--- src/rtl/mem_access_unit.sv ---
// mem_access_unit: sized/aligned RAM access sequencer with two-beat doublewords, lane enables and wait timeout
module mem_access_unit #(
  parameter int ADDR_W = 32,
  parameter int TIMEOUT = 15,
  parameter int TMR_W = 4,
  parameter bit BIG_ENDIAN = 1
) (
  input  logic              clk,
  input  logic              clr,
  input  logic              req,
  input  logic              rw,
  input  logic [1:0]        size,
  input  logic              sign,
  input  logic [ADDR_W-1:0] addr,
  input  logic [63:0]       wdata,
  output logic [63:0]       rdata,
  output logic              done,
  output logic              busy,
  output logic              trap_misalign,
  output logic              bus_err,
  output logic              mem_mov,
  output logic              mem_rw,
  output logic [ADDR_W-1:0] mem_addr,
  output logic [3:0]        mem_be,
  output logic [31:0]       mem_wdata,
  input  logic [31:0]       mem_rdata,
  input  logic              mem_moc
);
  typedef enum logic [2:0] {IDLE, BEAT1, BEAT2, DONE, ERR} state_t;
  state_t state_q, state_d;
  logic rw_q, sign_q, mis_q;
  logic [1:0] size_q;
  logic [ADDR_W-1:0] addr_q;
  logic [63:0] wdata_q, rdata_q;
  logic [31:0] hi_q;
  logic [TMR_W-1:0] cnt_q, cnt_d;
  logic accept, misaligned, in_beat, beat_ok;
  logic [4:0] sh;
  logic [15:0] lane;
  logic [31:0] ld_ext, wd;
  logic [3:0] be_big, be_lane;
  assign accept = state_q == IDLE && req;
  assign misaligned = (size == 2'b01 && addr[0]) || (size == 2'b10 && |addr[1:0]) ||
                      (size == 2'b11 && |addr[2:0]);
  assign in_beat = state_q == BEAT1 || state_q == BEAT2;
  assign beat_ok = in_beat && mem_moc;
  always_comb begin
    state_d = state_q;
    cnt_d = cnt_q;
    case (state_q)
      IDLE: if (req) begin
        state_d = misaligned ? ERR : BEAT1;
        cnt_d = '0;
      end
      BEAT1, BEAT2: if (mem_moc) begin
        state_d = (state_q == BEAT1 && size_q == 2'b11) ? BEAT2 : DONE;
        cnt_d = '0;
      end else if (cnt_q == TMR_W'(TIMEOUT - 1)) begin
        state_d = ERR;
        cnt_d = '0;
      end else begin
        cnt_d = cnt_q + 1'b1;
      end
      default: state_d = IDLE;
    endcase
  end
  // shift distance that brings the addressed lane(s) down to bit 0
  assign sh = size_q == 2'b00 ? (BIG_ENDIAN ? {~addr_q[1:0], 3'b000} : {addr_q[1:0], 3'b000}) :
              size_q == 2'b01 ? (BIG_ENDIAN ? {~addr_q[1], 4'b0000} : {addr_q[1], 4'b0000}) : 5'd0;
  assign lane = 16'(mem_rdata >> sh);
  assign ld_ext = size_q == 2'b00 ? {{24{sign_q & lane[7]}}, lane[7:0]} :
                  size_q == 2'b01 ? {{16{sign_q & lane[15]}}, lane} : mem_rdata;
  assign be_big = size_q == 2'b00 ? 4'b1000 >> addr_q[1:0] :
                  size_q == 2'b01 ? (addr_q[1] ? 4'b0011 : 4'b1100) : 4'b1111;
  assign be_lane = BIG_ENDIAN ? be_big : {be_big[0], be_big[1], be_big[2], be_big[3]};
  assign wd = size_q == 2'b00 ? {4{wdata_q[7:0]}} :
              size_q == 2'b01 ? {2{wdata_q[15:0]}} :
              (size_q == 2'b11 && state_q == BEAT1) ? wdata_q[63:32] : wdata_q[31:0];
  always_ff @(posedge clk) begin
    if (clr) begin
      state_q <= IDLE;
      cnt_q <= '0;
      rw_q <= 1'b0;
      sign_q <= 1'b0;
      mis_q <= 1'b0;
      size_q <= 2'b00;
      addr_q <= '0;
      wdata_q <= '0;
      hi_q <= '0;
      rdata_q <= '0;
    end else begin
      state_q <= state_d;
      cnt_q <= cnt_d;
      if (accept) begin
        rw_q <= rw;
        sign_q <= sign;
        size_q <= size;
        addr_q <= addr;
        wdata_q <= wdata;
        mis_q <= misaligned;
      end
      // the first doubleword beat is parked so rdata only changes once the access completes
      if (beat_ok && rw_q) begin
        if (size_q == 2'b11 && state_q == BEAT1) hi_q <= mem_rdata;
        else rdata_q <= size_q == 2'b11 ? {hi_q, mem_rdata} : {32'b0, ld_ext};
      end
    end
  end
  assign rdata = rdata_q;
  assign done = state_q == DONE;
  assign busy = state_q != IDLE;
  assign trap_misalign = state_q == ERR && mis_q;
  assign bus_err = state_q == ERR && !mis_q;
  assign mem_mov = in_beat;
  assign mem_rw = rw_q;
  assign mem_addr = in_beat ? {addr_q[ADDR_W-1:2], 2'b00} + (state_q == BEAT2 ? ADDR_W'(4) : '0) : '0;
  assign mem_be = in_beat ? be_lane : 4'b0000;
  assign mem_wdata = in_beat ? wd : 32'b0;
endmodule

--- config.mk ---
export PLATFORM = asap7
export DESIGN_NAME = mem_access_unit
export DESIGN_NICKNAME = d
export VERILOG_FILES = /design/src/rtl/mem_access_unit.sv
export SDC_FILE = /design/constraint.sdc
export NUM_CORES = 1
export LEC_CHECK = 0
export BUFFER_PORTS_ARGS = -buffer_cell BUFx2_ASAP7_75t_R
export CAP_MARGIN = 20
export CORE_MARGIN = 1
export CORE_UTILIZATION = 50
export CORNER = BC
export CTS_CLUSTER_DIAMETER = 25
export CTS_CLUSTER_SIZE = 30
export DETAILED_ROUTE_END_ITERATION = 12
export PLACE_DENSITY_LB_ADDON = 0.25
export SYNTH_ARGS = -nofsm -noshare
export SYNTH_HDL_FRONTEND = slang
export SYNTH_SLANG_ARGS = --single-unit
--- constraint.sdc ---
# times in ps, capacitances in fF
create_clock -name clk -period 260 [get_ports clk]
set_input_delay 52 -clock clk [delete_from_list [all_inputs] [get_ports clk]]
set_output_delay 52 -clock clk [all_outputs]
set_load 0.5 [all_outputs]
# ---- Yosys cells after proc, flatten, opt, wreduce, memory -nomap -nowiden
# Index checks and enable logic that the tools add are counted.
dict set report word_totals {
  elab_cells 80
  register_bits 204
  inputBits 136
  output_inout_bits 138
}
dict set report classes {
  bitwise 5
  eq_ne 12
  n_reduce_logical 24
  n_addsub 2
  n_shift 2
  muxes 25
}
# operator count
set ops {}
lappend ops {{$mux W32} 7}
lappend ops {{$mux W64} 1}
lappend ops {{$add A32 B3 Y32} 1}
lappend ops {{$shr A32 B5 Y16} 1}
lappend ops {{$mux W4} 7}
lappend ops {{$mux W3} 5}
lappend ops {{$mux W5} 2}
lappend ops {{$logic_and A1 B1 Y1} 9}
lappend ops {{$pmux W4 S2} 1}
lappend ops {{$reduce_and A2 Y1} 4}
lappend ops {{$eq A2 B2 Y1 const B} 3}
lappend ops {{$eq A3 B2 Y1 const B} 2}
lappend ops {{$pmux W3 S2} 1}
lappend ops {{$add A4 B1 Y4 const B} 1}
lappend ops {{$eq A2 B1 Y1 const B} 2}
lappend ops {{$eq A4 B4 Y1 const B} 1}
lappend ops {{$reduce_or A2 Y1} 2}
lappend ops {{$shr A4 B2 Y4 const A} 1}
lappend ops {{$eq A3 B1 Y1 const B} 1}
lappend ops {{$eq A3 B3 Y1 const B} 1}
lappend ops {{$logic_not A3 Y1} 1}
lappend ops {{$logic_or A1 B1 Y1} 3}
lappend ops {{$ne A3 B3 Y1 const B} 1}
lappend ops {{$reduce_bool A3 Y1} 1}
lappend ops {{other kinds (9)} 11}

# ---- Longest topological paths before layout
# Gate-level depths: netlist (run 1).
dict set report logic_depth {
  ltp_word 8
  ltp_mapped 10
  mapped_depth_nobuf 7
}

# ---- Worst setup path after synthesis (run 1)
# No wires, ideal clock.
dict set report synth_timing {
  kind {register to output}
  from {register state_q[2]}
  to {output mem_addr[21]}
  arrival_time_ps 235.1
  required_time_ps 208.0
  path_slack_ps -27.1
  path_buffers 1
  path_stages_with_launch 8
  path_cell_list {DFFHQNx1 INVx1 OR5x1 OR4x2 BUFx6f OR4x1 XOR2x2 AND2x2}
}
dict set report synth_via {
  elab_chain_len 4
  elab_cells_between_ends 6
  cone_classes {add/sub (1); eq/ne (2); mux (2); reduce/logical (1)}
}
# item line_no
set synth_rtl {}
lappend synth_rtl {{start: declaration} 30} ;# state_t state_q, state_d;
lappend synth_rtl {{start signal: assignment} 92} ;# state_q <= state_d;
lappend synth_rtl {{$eq A3 B2 Y1} {45, 116}}
lappend synth_rtl {{$mux W3} 116} ;# assign mem_addr = in_beat ? {addr_q[ADDR_W-1:2], 2'b00} + (state_q == BEAT2 ? ADDR_W'(4) : '0) : '0;
lappend synth_rtl {{$add A32 B3 Y32} 116}
lappend synth_rtl {{$mux W32 (*)} 116}
lappend synth_rtl {{end: declaration} 23} ;# output logic [ADDR_W-1:0] mem_addr,
# Mark *: on every way between the ends. The rest lies on a longest branch, timed or not.

# ---- Worst setup path in the final report (run 1)
dict set report layout_timing {
  from {register state_q[2]}
  to {output mem_addr[27]}
}
# Same word-level chain as after synthesis.

==> flow_summary.yaml, run 1 <==
clock_network:
  clk_pin_slew_worst_paths_ps: 27
  h-tree-depth: 1
  cts.sink_count: 204
  cts_buffers: 10
  cts-root-buf: "BUFx4"
  clk_latency_ps: 67
  clock_path_buffers: 3
  cts_tree: "done"
route:
  vias: 12400
  post-route-drc-count: 0
  post_drt_wl_per_cell_um: 2.39
  final_antenna_net_count: 0
  finalWirelength_um: 3880
  vias_per_cell: 7.62
  drt-initial-drc-count: 394
  first_pass_iters: 4
setup_path:
  reg2reg_depth: 15
  reg2reg_slack_ps: -32
  crit_path_start: "state_q[2]$_SDFFE_PP0P_"
  setup.worst_path.end: "mem_addr[27]"
  worst_setup_path_end_kind: "output pin"
  path_max_fanout: 8
  r2r-start: "state_q[1]$_SDFFE_PP0P_"
  cp.required_ps: 208
  worstPathArrival_ps: 292
  r2r_end: "rdata[10]$_SDFFE_PP0P_"
  worstSetupPathType: "register to output pin"
  crit_path_start_kind: "register"
die:
  rows: 64
  dieArea_um2: 376
  design.core.area_um2: 300
  die_w_um: 19.4
  io-pin-count: 274
  dieHeight_um: 19.4
  initial_core_util_pct: 50.5
power_and_ir_drop:
  vdd_drop_max_mv: 8.03
  combPwrFrac_pct: 50.0
  p_clk_share_pct: 11.7
  seq_power_share_pct: 38.4
  sw_frac_of_total_pct: 35.3
  p_switching_mw: 1.62
  power_mw: 4.59
  pwr_density_cell_mw_per_mm2: 24500
  p_int_mw: 2.97
  p_leak_nw: 132
layout:
  syn_to_final_growth_pct: 24.1
  finalInstanceArea_um2: 188
  antennaDiodeCount: 0
  nets: 1630
  layout-drive-gt1-share_pct: 49.4
  n_fill_cell: 1564
  finalNonFillerCells: 1622
synthesis:
  netlist_instances: 1178
  ys_seq_elements: 204
  ys_warn_count: 1
  async_flop_share_pct: 0
  syn_area_per_cell_um2: 0.128
  seq_area_frac_synth_pct: 39.4
  synth.distinct_cells: 36
  synthFlopType: "DFFHQNx1"
  synth.cell_area_um2: 151
sta:
  skew_ps: 5.40
  setup_viol: 133
  report.final.slew_viol_count: 0
  fmax_mhz: 2910
  final-hold-violation-count: 0
  rsz0062_at_grt: "true"
  finalCritPeriodShare_pct: 132
  worst_slew_pin_slew_ps: 181
  period_minus_slack_ps: 344
  slew_headroom_pct: 43.5
  setup_tns_ps: -5321
  final.setup.worst_slack_ps: -84.1
global_routing:
  grt_max_degree: 59
  grt_use_total_pct: 11.7
  grt_pass1_vias: 10900
  grt_remaining_overflow: 0
  grt_pass1_wl_um: 5750
place:
  dp_hpwl_um: 2660
  dpl_cell_area_um2: 174
  dpl_worst_slack_ps: -21.8
  place_congestion: 0.553
  port_buffers: 271
  dp_cells: 1540
outcome:
  violations: "setup timing"
  status: "finished with violations"
run:
  drv_cap: 0
hold_path:
  worstHoldStart: "addr[30]"
  min_path_type: "input pin to register"
[synthesized netlist by cell type (all sizes together), types with 2 or more instances]
cell type  instances  area [µm²]
AND3              36        3.15
OR4               14        1.44
NOR2              10       0.875
AOI221            16        3.27
AO21              59        5.16
OAI22              8        1.17
AOI211             2       0.350
OR5                6       0.700
OA21              22        2.25
AO221             22        3.21
AOI22              8        1.17
OR3               50        4.37
AOI21             36        4.20
AO32               3       0.350
XOR2              17        2.74
NAND2            168        14.8
NOR3               2       0.321
OA211            171        19.9
BUF              107        8.14
AND2              33        2.89
OAI21              9        1.05
INV              122        5.41
AND4               4       0.408
OR2               46        4.02
DFFHQN           204        59.5
[worst max-delay path, stage by stage (launching register included)]
cell	delay, ps
DFFHQNx2	46
INVx2	6
OR5x1	35
OR4x2	41
BUFx6f	20
OR4x1	28
XOR2x2	24
AND2x2	14
BUFx3	11
[area by class of cell]
type	count	area (µm²)	area share, %
tie cells	2	0.0875	0.0466
multi-input cells	744	79.2	42.2
repair buffers	410	37.7	20.1
well taps	128	3.73	1.99
flip-flops and latches	204	59.5	31.7
clock inverters	1	0.102	0.0544
clock buffers	11	1.71	0.909
inverters	122	5.51	2.94
[cells in the final DEF, fill, tap and decap left out, drive strengths merged]
master	instances
BUF	421
DFFHQN	204
OA211	171
NAND2	168
INV	123
AO21	59
OR3	50
OR2	46
AOI21	36
AND3	36
AND2	33
OA21	22
AO221	22
XOR2	17
AOI221	16
OR4	14
NOR2	10
OAI21	9
OAI22	8
AOI22	8
OR5	6
AND4	4
AO32	3
AOI211	2
NOR3	2
TIELO	2
AND5	1
XNOR2	1
[metrics by stage]
step	hold WS, ps	utilization [%]
finish	2.27	62.6
global placement	37.0	57.9
CTS	1.21	61.0
floorplan	36.1	-
detailed placement	38.0	57.9
global route	-0.127	62.6
[metal layers]
layer / GRT usage (%) / wire length [µm] / vias to the layer above
M1: - / - / 4702
M2: 27.3 / 1400 / 6613
M3: 22.9 / 1850 / 876
M4: 3.71 / 461 / 162
M5: 3.05 / 172 / 0
M6: 0 / 0 / 0
M7: 0 / 0 / -
[state kept, by name (all words and copies together), names as in the netlist]
name and count:
addr_q 32, cnt_q 4, hi_q 32, mem_rw 1, mis_q 1, rdata 64
sign_q 1, size_q 2, state_q 3, wdata_q 64
[how the worst min path moves through the flow]
stage	slack, ps	endpoint	cells after the start
floorplan	36	cnt_q[3]$_SDFFE_PP0P_	1
global placement	37	cnt_q[3]$_SDFFE_PP0P_	1
detailed placement	38	cnt_q[3]$_SDFFE_PP0P_	1
CTS	1	addr_q[7]$_SDFFE_PP0P_	2
global route	-0.1	wdata_q[36]$_SDFFE_PP0P_	2
finish	2	addr_q[30]$_SDFFE_PP0P_	2
[what timing repair did]
action / in CTS / in global routing
gates cloned: 9 / 9
setup buffers: 24 / 21
endpoints found under the setup margin: 65 / 165
endpoints found under the hold margin: 0 / 15
pin swaps: 106 / 48
gates resized for setup: 143 / 56
hold buffers: 0 / 15
[power by group through the flow]
stage	clock network [mW]	registers [mW]	logic (mW)
2_1_floorplan	0	1.80	1.55
3_3_place_gp	0	1.80	1.95
3_5_place_dp	0	1.80	1.95
4_1_cts	0.537	1.76	2.24
5_1_grt	0.565	1.78	2.39
6_report	0.536	1.76	2.30
[cell families after synthesis]
group | share of synthesized area [%]
compound gates | 27.9
xor+xnor | 1.92
buf+inv | 8.96
flops | 39.4
other cells | 0.0289
simple gates | 21.9
No activity file was read; power rests on OpenSTA's default activity.
==> run 2: changes to the inputs <==
--- a/config.mk
+++ b/config.mk
@@ -7,8 +7,10 @@
 export LEC_CHECK = 0
 export BUFFER_PORTS_ARGS = -buffer_cell BUFx2_ASAP7_75t_R
 export CAP_MARGIN = 20
+export CELL_PAD_IN_SITES_DETAIL_PLACEMENT = 0
+export CELL_PAD_IN_SITES_GLOBAL_PLACEMENT = 1
 export CORE_MARGIN = 1
-export CORE_UTILIZATION = 50
+export CORE_UTILIZATION = 43
 export CORNER = BC
 export CTS_CLUSTER_DIAMETER = 25
 export CTS_CLUSTER_SIZE = 30
==> constraint.sdc (replaced) <==
# times in ps, capacitances in fF
create_clock -name clk -period 380 [get_ports clk]
set_input_delay 76 -clock clk [delete_from_list [all_inputs] [get_ports clk]]
set_output_delay 76 -clock clk [all_outputs]
set_load 0.5 [all_outputs]
==> run 2 against run 1 <==
Net effect: the run now ends clean; clock skew rose by 3.0 ps; clock-buffer cell count unchanged; core utilization fell by 13 points; final cell count fell by 5.9%; non-clock buffer count shrank 106; global-route usage shrank 1.4 points; combinational power shrank 43%; sequential share of layout area grew 2.7 points; setup slack improved by 85 ps; register-to-register slack better by 110 ps; routed wire length down 1.7%; final area shrank 7.8%; largest power group unchanged.
==> flow_summary.yaml, run 2 (synthesis results as in run 1) <==
setup_path:
  cp.required_ps: 304
  crit_path_start_kind: "register"
  worst_setup_path_end_kind: "output pin"
  reg2reg_depth: 6
  worstPathArrival_ps: 304
  reg2reg_slack_ps: 81
  path_max_fanout: 5
  worstSetupPathType: "register to output pin"
global_routing:
  grt_pass1_vias: 10600
  grt_max_degree: 120
  grt_remaining_overflow: 0
  grt_use_total_pct: 10.3
  grt_pass1_wl_um: 5760
clock_network:
  hold_buffers: 0
  clk_latency_ps: 70
  cts-root-buf: "BUFx4"
  clk_pin_slew_worst_paths_ps: 29
  h-tree-depth: 1
  cts.sink_count: 204
  clock_path_buffers: 3
  cts_tree: "done"
  cts_buffers: 10
layout:
  multi_input_area_um2: 78.5
  n_fill_cell: 1941
  finalInstanceArea_um2: 173
  final_common_cell: "BUFx2"
  finalNonFillerCells: 1527
  final_cell_mix: "BUFx2 (261), DFFHQNx1 (202), OA211x2 (171), NAND2x1 (166), INVx1 (116)"
  nets: 1525
  antennaDiodeCount: 0
  layout-drive-gt1-share_pct: 44.6
  seqCellArea_um2: 59.5
  syn_to_final_growth_pct: 14.5
route:
  final_antenna_net_count: 0
  drt-initial-drc-count: 272
  vias_per_cell: 7.57
  post-route-drc-count: 0
  post_drt_wl_per_cell_um: 2.50
  vias: 11600
  finalWirelength_um: 3810
  first_pass_iters: 4
hold_path:
  whs_path_depth: 2
  min_path_type: "input pin to register"
die:
  io-pin-count: 274
  design.core.area_um2: 348
  initial_core_util_pct: 43.4
  die_w_um: 20.7
  dieHeight_um: 20.7
  dieArea_um2: 430
  rows: 69
sta:
  worst_slew_pin_slew_ps: 247
  skew_ps: 8.37
  setup_tns_ps: 0
  rsz0062_at_grt: "true"
  final.setup.worst_slack_ps: 0.475
  final-hold-violation-count: 0
  slew_headroom_pct: 22.9
  finalCritPeriodShare_pct: 99.9
  report.final.slew_viol_count: 0
  fmax_mhz: 2630
  setup_viol: 0
  period_minus_slack_ps: 380
outcome:
  status: "completed"
place:
  dp_hpwl_um: 2710
  dpl_cell_area_um2: 170
  dpl_worst_slack_ps: 36.2
  place_congestion: 0.552
  dp_cells: 1505
  port_buffers: 271
power_and_ir_drop:
  p_leak_nw: 110
  vdd_drop_max_mv: 5.80
  power_mw: 2.90
  pwr_density_cell_mw_per_mm2: 16700
run:
  drv_cap: 0
==> run 2: changes by cell type in the layout (fill, tap and decap cells not counted), moves of 2 or more <==
| cell | change |
|---|---|
| INVx2 | +3 |
| BUFx12f | -12 |
| INVx3 | -2 |
| NAND2x2 | -10 |
| BUFx6f | -43 |
| BUFx2 | +43 |
| BUFx3 | -96 |
| NAND2x1 | +10 |
==> run 2: per-layer routing <==
| layer | wire (µm) | global-route usage, % |
|---|---|---|
| M4 | 344 | 3.10 |
| M7 | 0 | 0 |
| M3 | 1820 | 21.0 |
| M6 | 0 | 0 |
| M2 | 1490 | 23.8 |
| M5 | 151 | 2.32 |
==> run 2: worst max-delay path, cell delays in order, from the launching register on <==
cell	delay (ps)
DFFHQNx2	48
INVx2	7
OR5x1	39
OR4x2	41
OR5x1	43
XOR2x2	28
AND2x2	14
BUFx3	11
==> run 2: worst paths after layout <==
kind / from / endpoint
setup / recovery: state_q[2]$_SDFFE_PP0P_ / mem_addr[30]
hold / removal: addr[11] / addr_q[11]$_SDFFE_PP0P_
setup reg to reg: state_q[0]$_SDFFE_PP0P_ / wdata_q[32]$_SDFFE_PP0P_
hold reg to reg: cnt_q[3]$_SDFFE_PP0P_ / cnt_q[3]$_SDFFE_PP0P_
==> run 2: cell type report <==
| cell class | instances | share of cell area [%] |
|---|---|---|
| clock buffer | 11 | 0.986 |
| clock inverter | 1 | 0.0590 |
| inverter | 122 | 3.15 |
| multi-input combinational | 745 | 45.4 |
| sequential | 204 | 34.4 |
| tap | 138 | 2.33 |
| tie | 2 | 0.0506 |
| timing repair buffer | 304 | 13.7 |
==> run 2: through the flow <==
stage | hold slack [ps] | utilization, %
2_1_floorplan | 36.1 | -
3_3_place_gp | 37.6 | 48.7
3_5_place_dp | 37.8 | 48.7
4_1_cts | 23.2 | 49.6
5_1_grt | 19.5 | 49.7
6_report | 24.2 | 49.7
==> run 2: repair_timing <==
item,in CTS,in global routing
cloned,1,0
setup buffers,7,2
pin swaps,3,11
endpoints found under the setup margin,41,36
resized for setup,11,19
==> run 2: where the power goes <==
part           internal [mW]  switching, mW  total [mW]
sequential              1.07          0.155        1.23
clock                  0.119          0.250       0.369
combinational          0.658          0.645        1.30
total                   1.85           1.05        2.90
==> run 3: changes to the inputs <==
--- a/config.mk
+++ b/config.mk
@@ -16,6 +16,7 @@
 export CTS_CLUSTER_SIZE = 30
 export DETAILED_ROUTE_END_ITERATION = 12
 export PLACE_DENSITY_LB_ADDON = 0.25
+export RECOVER_POWER = 50
 export SYNTH_ARGS = -nofsm -noshare
 export SYNTH_HDL_FRONTEND = slang
 export SYNTH_SLANG_ARGS = --single-unit
==> run 3 against run 2 <==
Net effect: the flow now finishes with violations (capacitance limit, slew limit); sequential share of layout area rose by 0.12 points; sequential power barely moved; maximum frequency barely moved; core utilization fell by 0.18 points; critical path type unchanged.
==> flow_summary.yaml, run 3 (synthesis results as in run 1) <==
layout:
  final_common_cell: "BUFx2"
  multi_input_area_um2: 78.5
  post-route-util_pct: 49.5
  finalInstanceArea_um2: 172
  antennaDiodeCount: 0
  nets: 1525
  seqCellArea_um2: 59.5
  layout-drive-gt1-share_pct: 44.5
  syn_to_final_growth_pct: 14.1
  finalNonFillerCells: 1527
  n_fill_cell: 1943
  final_cell_mix: "BUFx2 (269), DFFHQNx1 (202), OA211x2 (171), NAND2x1 (166), INVx1 (116)"
global_routing:
  grt_max_degree: 120
  grt_pass1_vias: 10600
  grt_use_total_pct: 10.3
  grt_remaining_overflow: 0
  grt_pass1_wl_um: 5760
clock_network:
  clock_path_buffers: 3
  clk_latency_ps: 69
  hold_buffers: 0
  cts-root-buf: "BUFx4"
  clk_pin_slew_worst_paths_ps: 29
  cts_buffers: 10
  cts_tree: "done"
  cts.sink_count: 204
  h-tree-depth: 1
die:
  design.core.area_um2: 348
  dieHeight_um: 20.7
  dieArea_um2: 430
  die_w_um: 20.7
  initial_core_util_pct: 43.4
  io-pin-count: 274
  rows: 69
outcome:
  violations: "capacitance limit, slew limit"
  status: "finished with violations"
route:
  wl_m3_um: 1850
  vias: 11600
  drt-m2-wl_um: 1480
  wl_m4_um: 344
  post-route-drc-count: 0
  drt-initial-drc-count: 300
  finalWirelength_um: 3830
  first_pass_iters: 4
  post_drt_wl_per_cell_um: 2.51
  final_antenna_net_count: 0
  vias_per_cell: 7.58
sta:
  final-hold-violation-count: 0
  final.setup.worst_slack_ps: 0.679
  fmax_mhz: 2640
  rsz0062_at_grt: "true"
  worst_slew_pin_slew_ps: 381
  setup_tns_ps: 0
  slew_headroom_pct: -19.1
  period_minus_slack_ps: 379
  setup_viol: 0
  finalCritPeriodShare_pct: 99.8
  report.final.slew_viol_count: 120
  hold_slack_ps: 24.9
  skew_ps: 7.96
setup_path:
  r2r-start: "state_q[0]$_SDFFE_PP0P_"
  reg2reg_slack_ps: 16
  worstPathArrival_ps: 303
  crit_path_start_kind: "register"
  cp.required_ps: 304
  path_max_fanout: 5
  worstSetupPathType: "register to output pin"
  reg2reg_depth: 5
  worst_setup_path_end_kind: "output pin"
  r2r_end: "wdata_q[29]$_SDFFE_PP0P_"
power_and_ir_drop:
  power_mw: 2.92
  vdd_drop_max_mv: 4.94
  p_leak_nw: 109
  pwr_density_cell_mw_per_mm2: 16900
place:
  port_buffers: 271
  dpl_worst_slack_ps: 36.2
  dp_cells: 1505
  dpl_cell_area_um2: 170
  place_congestion: 0.552
  dp_hpwl_um: 2710
hold_path:
  hold_end: "addr_q[11]$_SDFFE_PP0P_"
  whs_path_depth: 2
  worstHoldStart: "addr[11]"
  min_path_type: "input pin to register"
run:
  drv_cap: 1
## run 3: metal layers
metal  vias to the layer above  share of wire [%]  GRT usage, %
M1                        4496                  -             -
M2                        6253                 39          23.8
M3                         669                 48          21.0
M4                         154                9.0          3.10
M5                           2                3.9          2.32
M6                           0                  0             0
M7                           -                  0             0
## run 3: how the worst max path moves through the flow
stage,start,endpoint,slack [ps],cells after the start
2_1_floorplan,state_q[2]$_SDFFE_PP0P_,mem_addr[21],69,7
3_3_place_gp,state_q[2]$_SDFFE_PP0P_,mem_addr[30],40,7
3_5_place_dp,state_q[2]$_SDFFE_PP0P_,mem_addr[30],36,7
4_1_cts,state_q[1]$_SDFFE_PP0P_,mem_wdata[21],2,9
5_1_grt,state_q[2]$_SDFFE_PP0P_,mem_addr[30],-9,7
6_report,state_q[2]$_SDFFE_PP0P_,mem_addr[30],0.7,7
## run 3: final cells by class
type,instances,share of cell area (%)
Sequential cell,204,34.5
Inverter,122,3.16
Tap cell,138,2.33
Clock buffer,11,0.989
Multi-Input combinational cell,745,45.5
Timing Repair Buffer,304,13.4
Clock inverter,1,0.0592
Tie cell,2,0.0507
## run 3: power by group
part	internal (mW)	leakage [nW]	switching [mW]	total [mW]
Combinational	0.682	74.3	0.645	1.33
Clock	0.119	1.53	0.250	0.369
Sequential	1.07	33.3	0.155	1.23
## run 3: worst max-delay path: stages, from the launching register on
cell      delay, ps
DFFHQNx2         47
INVx2             7
OR5x1            39
OR4x2            41
OR5x1            43
XOR2x2           28
AND2x2           14
BUFx3            11
## run 3: timing repair
| item | 4_1_cts | 5_1_grt |
|---|---|---|
| endpoints found under the hold margin | 0 | 0 |
| setup buffers | 7 | 2 |
| gates resized for setup | 11 | 19 |
| gates cloned | 1 | 0 |
| pin swaps | 3 | 11 |
| endpoints found under the setup margin | 41 | 36 |
